## config.mk

```make
export PLATFORM = asap7
export DESIGN_NAME = d16_dbus_arbiter
export DESIGN_NICKNAME = d
export VERILOG_FILES = /design/src/rtl/d16_dbus_arbiter.sv
export SDC_FILE = /design/constraint.sdc
export NUM_CORES = 1
export LEC_CHECK = 0
export BUFFER_PORTS_ARGS = -buffer_cell BUFx2_ASAP7_75t_R
export CORE_MARGIN = 2.5
export CORE_UTILIZATION = 40
export CORNER = TC
export CTS_BUF_LIST = BUFx2_ASAP7_75t_R
export CTS_CLUSTER_SIZE = 40
export DETAILED_ROUTE_END_ITERATION = 10
export PLACE_DENSITY = 0.67
export SYNTH_ARGS = -nofsm -noshare
export SYNTH_HDL_FRONTEND = slang
export SYNTH_SLANG_ARGS = --single-unit
```

## constraint.sdc

```tcl
# times in ps, capacitances in fF
create_clock -name sys_clk -period 495 [get_ports sys_clk]
set_clock_uncertainty 20 [all_clocks]
set_input_delay 99 -clock sys_clk [delete_from_list [all_inputs] [get_ports sys_clk]]
set_output_delay 99 -clock sys_clk [all_outputs]
set_load 3 [all_outputs]
```

## src/rtl/d16_dbus_arbiter.sv

```systemverilog
// Shares the single synchronous data RAM port between the d16 core and a burst DMA requester.
// The core always wins; DMA beats fill the cycles where the core makes no data access.
module d16_dbus_arbiter #(
  parameter int STARVE_MAX = 255,
  parameter int CNT_W      = 16
) (
  input  logic        sys_clk,
  input  logic        sys_rst,
  input  logic        core_re,
  input  logic        core_we,
  input  logic [15:0] core_a,
  input  logic [15:0] core_do,
  output logic [15:0] core_di,
  input  logic        dma_req,
  input  logic        dma_we,
  input  logic [15:0] dma_a,
  input  logic [7:0]  dma_len,
  input  logic [15:0] dma_do,
  output logic        dma_ack,
  output logic        dma_rvalid,
  output logic [15:0] dma_di,
  output logic        dma_busy,
  output logic        dma_done,
  output logic        dma_starve,
  output logic [15:0] mem_a,
  output logic        mem_we,
  output logic [15:0] mem_do,
  input  logic [15:0] mem_di
);

  typedef enum logic {IDLE, BURST} state_t;

  localparam logic [CNT_W-1:0] STARVE_LIM = CNT_W'(STARVE_MAX);

  state_t           state_reg;
  logic [15:0]      base_reg;
  logic             dir_reg;
  logic [7:0]       remaining_reg;
  logic [7:0]       idx_reg;
  logic [CNT_W-1:0] starve_cnt_reg;
  logic [CNT_W-1:0] starve_cnt_next;
  logic             rvalid_reg;
  logic             done_reg;
  logic             starve_reg;

  logic             core_act;
  logic             beat;

  assign core_act = core_re | core_we;
  assign beat     = (state_reg == BURST) && !core_act;

  // A simultaneous read+write from the core falls out as a write because mem_we follows core_we.
  assign mem_a  = beat ? (base_reg + {8'h00, idx_reg}) : core_a;
  assign mem_we = beat ? dir_reg : core_we;
  assign mem_do = beat ? dma_do : core_do;

  assign core_di    = mem_di;
  assign dma_di     = mem_di;
  assign dma_ack    = beat;
  assign dma_busy   = (state_reg == BURST);
  assign dma_rvalid = rvalid_reg;
  assign dma_done   = done_reg;
  assign dma_starve = starve_reg;

  always_comb begin
    starve_cnt_next = '0;
    if (state_reg == BURST && core_act) begin
      starve_cnt_next = (starve_cnt_reg == STARVE_LIM) ? starve_cnt_reg
                                                       : starve_cnt_reg + CNT_W'(1);
    end
  end

  always_ff @(posedge sys_clk) begin
    if (sys_rst) begin
      state_reg      <= IDLE;
      base_reg       <= '0;
      dir_reg        <= 1'b0;
      remaining_reg  <= '0;
      idx_reg        <= '0;
      starve_cnt_reg <= '0;
      rvalid_reg     <= 1'b0;
      done_reg       <= 1'b0;
      starve_reg     <= 1'b0;
    end else begin
      rvalid_reg     <= beat && !dir_reg;
      done_reg       <= beat && (remaining_reg == 8'd0);
      starve_cnt_reg <= starve_cnt_next;
      starve_reg     <= (starve_cnt_next == STARVE_LIM);
      case (state_reg)
        IDLE: begin
          if (dma_req) begin
            base_reg      <= dma_a;
            dir_reg       <= dma_we;
            remaining_reg <= dma_len;
            idx_reg       <= 8'd0;
            state_reg     <= BURST;
          end
        end
        BURST: begin
          if (beat) begin
            idx_reg       <= idx_reg + 8'd1;
            remaining_reg <= remaining_reg - 8'd1;
            if (remaining_reg == 8'd0) begin
              state_reg <= IDLE;
            end
          end
        end
        default: state_reg <= IDLE;
      endcase
    end
  end

endmodule

```

==> run_results.csv <==
group,metric,value,unit
routing,routed_via_density,7.03,
synth,synth_nets,548,
die,fp.dieArea,277,µm²
die,placementRows,42,
placed_design,place_hpwl,1060,µm
synth,synth_flop_cell,"DFFHQNx1",
grt,grt_start_max_net_pins,42,
routing,wl_m3,590,µm
clocking,cts_tree,"done",
min_path,min_to,"dma_rvalid$_SDFF_PP0_",
die,top_level_ports,164,
setup_path,cp_cell_sequence,"NOR2x1 -> FAx1 -> MAJx2 -> OA221x2 -> OR3x1 -> AO21x2 -> OR2x2 -> OA211x2 -> BUFx6f",
grt,grt_overflow,0,
setup_path,cp_top_family,"compound AO/OA/AOI/OAI gates",
setup_path,crit_slowest_cell,"DFFHQNx1",
grt,grt_pass1_vias,3907,
power_and_ir_drop,seq_power_share,51.3,%
synth,syn_avg_cell_area,0.120,µm²
timing,setup_ws,-18.3,ps
clocking,path_clk_slew,48,ps
timing,period_minus_slack,513,ps
synth,yosysTopAreaCell,"DFFHQNx1",
min_path,hp-start,"dir_reg$_SDFFE_PP0P_",
routing,final_antenna_net_count,0,
power_and_ir_drop,p_int,0.189,mW
routing,drt_iter0_drc,69,
synth,synth.distinct_cells,34,
final_layout,multi_input_area,33.2,µm²
clocking,cts_num_sinks,53,
timing,max-slew-margin-rel,66.0,%
power_and_ir_drop,clkPwrFrac,19.4,%
min_path,hold_path.class,"reg2reg",
synth,post-synth-top-count-cell,"BUFx2",
final_layout,nets,625,
final_layout,area_growth_syn_to_layout,16.2,%
setup_path,timing.rr.end,"idx_reg[6]$_SDFFE_PP0P_",
clocking,clock-root-buffer,"BUFx2",
synth,synth_warnings,1,
synth,synth_top_area_share,28.4,%
die,initial_core_util,41.3,%
grt,grt_pass1_wl,2000,µm
setup_path,critPathArrivalTime,394,ps
final_layout,regArea,15.5,µm²
timing,fmax,1.95,GHz
timing,rsz0062_at_grt,"yes",
timing,whs,30.9,ps
synth,synth.area.top_cells,"DFFHQNx1 28%, AO21x1 8.5%, BUFx2 8.2%",
flow_run,drv_cap,0,
synth,synthCells,453,
setup_path,slowest_delay,65,ps
min_path,hold_depth,1,
routing,wirelength,1330,µm
final_layout,drive_above_1_share,50.5,%
synth,synthArstFlopShare,0,%
placed_design,gp_congestion,0.539,
synth,syn_area,54.3,µm²
placed_design,port_buffers,115,
timing,hold_viol,0,
setup_path,path_depth,9,
setup_path,worstSetupEndpointType,"output port",
setup_path,path_buf_inv,1,
setup_path,critPathLaunchType,"register",
power_and_ir_drop,p_comb_share,29.3,%
routing,avgRoutedWirePerCell,2.16,µm
timing,setup_viol,7,
routing,first_pass_iters,4,
grt,grtUsageTotal,5.54,%
power_and_ir_drop,p_total,0.275,mW
setup_path,path_max_fanout,4,
clocking,cts_buffers,5,
power_and_ir_drop,powerDensity,4360,nW/µm²
final_layout,fillers,703,
power_and_ir_drop,cellLeakagePower,56.8,nW
routing,drt-m2-wl,447,µm
clocking,clk_latency,61,ps
routing,m4_length,158,µm
routing,drc_errors,0,
setup_path,r2r_cells,6,
setup_path,r2r-start,"dma_busy$_SDFF_PP0_",
routing,num_vias,4321,
setup_path,cp.required,376,ps
power_and_ir_drop,switching_share,31.1,%
power_and_ir_drop,switching_power,0.0857,mW
setup_path,r2r_setup_slack,122,ps
power_and_ir_drop,irDropWorstVdd,1.44,mV
timing,timing.final.crit_share,104,%
outcome,outcome,"finished with violations",
outcome,violations,"setup timing",
timing,slew_violations,0,
synth,synth_top_cells_by_count,"61 x BUFx2, 53 x AO21x1, 53 x DFFHQNx1, 31 x AND3x1, 29 x OA211x2",
clocking,h-tree-depth,2,
timing,worst_slew_pin_slew,109,ps
synth,synth-seq-area-share,28.4,%
setup_path,worstSetupPathType,"reg2out",
synth,ys_ff_latch,53,
final_layout,final_core_util,48.0,%
die,die_h,16.7,µm
final_layout,n_antenna_cell,0,
clocking,cts_buffer_depth,2,
die,core,132,µm²
die,die_w,16.7,µm
==> power by group through the flow <==
stage          clock network [mW]  registers (mW)  logic (mW)
3_3_place_gp                    0           0.147      0.0778
3_5_place_dp                    0           0.147      0.0785
6_report                   0.0535           0.141      0.0807
4_1_cts                    0.0551           0.141      0.0804
2_1_floorplan                   0           0.145      0.0663
5_1_grt                    0.0583           0.142      0.0845
==> what timing repair did <==
item | in CTS | in global routing
setup buffers | 3 | 4
resized for setup | 13 | 3
hold buffers | 0 | 0
pin swaps | 15 | 8
endpoints found under the setup margin | 8 | 9
==> cells by family (layout without fill, tap and decap cells) <==
family,after synthesis,after routing,share of synthesized area [%]
AO/OA/AOI/OAI,128,128,26.2
XOR/XNOR,27,27,7.97
adder cells (fa/ha/maj),4,4,1.10
buffers and inverters,88,166,10.5
flip-flops,53,53,28.4
AND/OR/NAND/NOR,153,153,25.7
==> worst max-delay path by stage <==
| stage | start | endpoint | slack (ps) |
|---|---|---|---|
| 6_report | base_reg[0]$_SDFFE_PP0P_ | mem_a[9] | -18 |
| 5_1_grt | base_reg[0]$_SDFFE_PP0P_ | mem_a[9] | -37 |
| 3_5_place_dp | base_reg[1]$_SDFFE_PP0P_ | mem_a[9] | 36 |
| 2_1_floorplan | idx_reg[0]$_SDFFE_PP0P_ | mem_a[14] | 48 |
| 4_1_cts | base_reg[0]$_SDFFE_PP0P_ | mem_a[9] | -31 |
| 3_3_place_gp | base_reg[1]$_SDFFE_PP0P_ | mem_a[9] | 37 |
==> cells in the final DEF, fill, tap and decap left out, drive strengths merged <==
cell type,synthesis,routed
BUF,62,138
DFFHQN,53,53
AO21,53,53
AND3,31,31
OA211,29,29
INV,26,28
AND2,26,26
NAND2,26,26
OR3,18,18
NOR2,18,18
OR2,16,16
XOR2,16,16
OA21,16,16
XNOR2,11,11
OAI21,10,10
AND4,7,7
OR5,5,5
OR4,4,4
AOI211,4,4
MAJ,3,3
OA31,3,3
AO32,3,3
AO22,2,2
AO221,2,2
OA22,1,1
OA221,1,1
AO211,1,1
AO31,1,1
NAND3,1,1
AOI221,1,1
AOI21,1,1
AND5,1,1
FA,1,1
==> layer usage <==
metal / track usage [%] / vias up / part of all wire [%]
M7: 0 / - / 0
M6: 0.0653 / 0 / 0.075
M5: 3.66 / 8 / 10
M4: 3.23 / 139 / 12
M3: 10.3 / 249 / 44
M2: 10.1 / 2227 / 34
M1: - / 1698 / -
==> through the flow <==
step                      setup WS (ps)  setup TNS (ps)  area [µm²]  std cells
after CTS                         -31.2            -184        62.7        611
after global routing              -37.4            -241        63.1        615
after global placement             37.4               0        61.6        600
final                             -18.3           -89.2        63.1        615
after detailed placement           35.6               0        61.6        600
after floorplan                    48.0               0        54.3        453
==> final cells by class <==
cell class / count / share of cell area (%)
inverters: 26 / 1.82
multi-input cells: 312 / 52.5
repair buffers: 132 / 16.4
clock inverters: 2 / 0.185
flip-flops and latches: 53 / 24.5
well taps: 84 / 3.88
clock buffers: 6 / 0.693
Note: power is estimated with default switching activity, not from simulation.
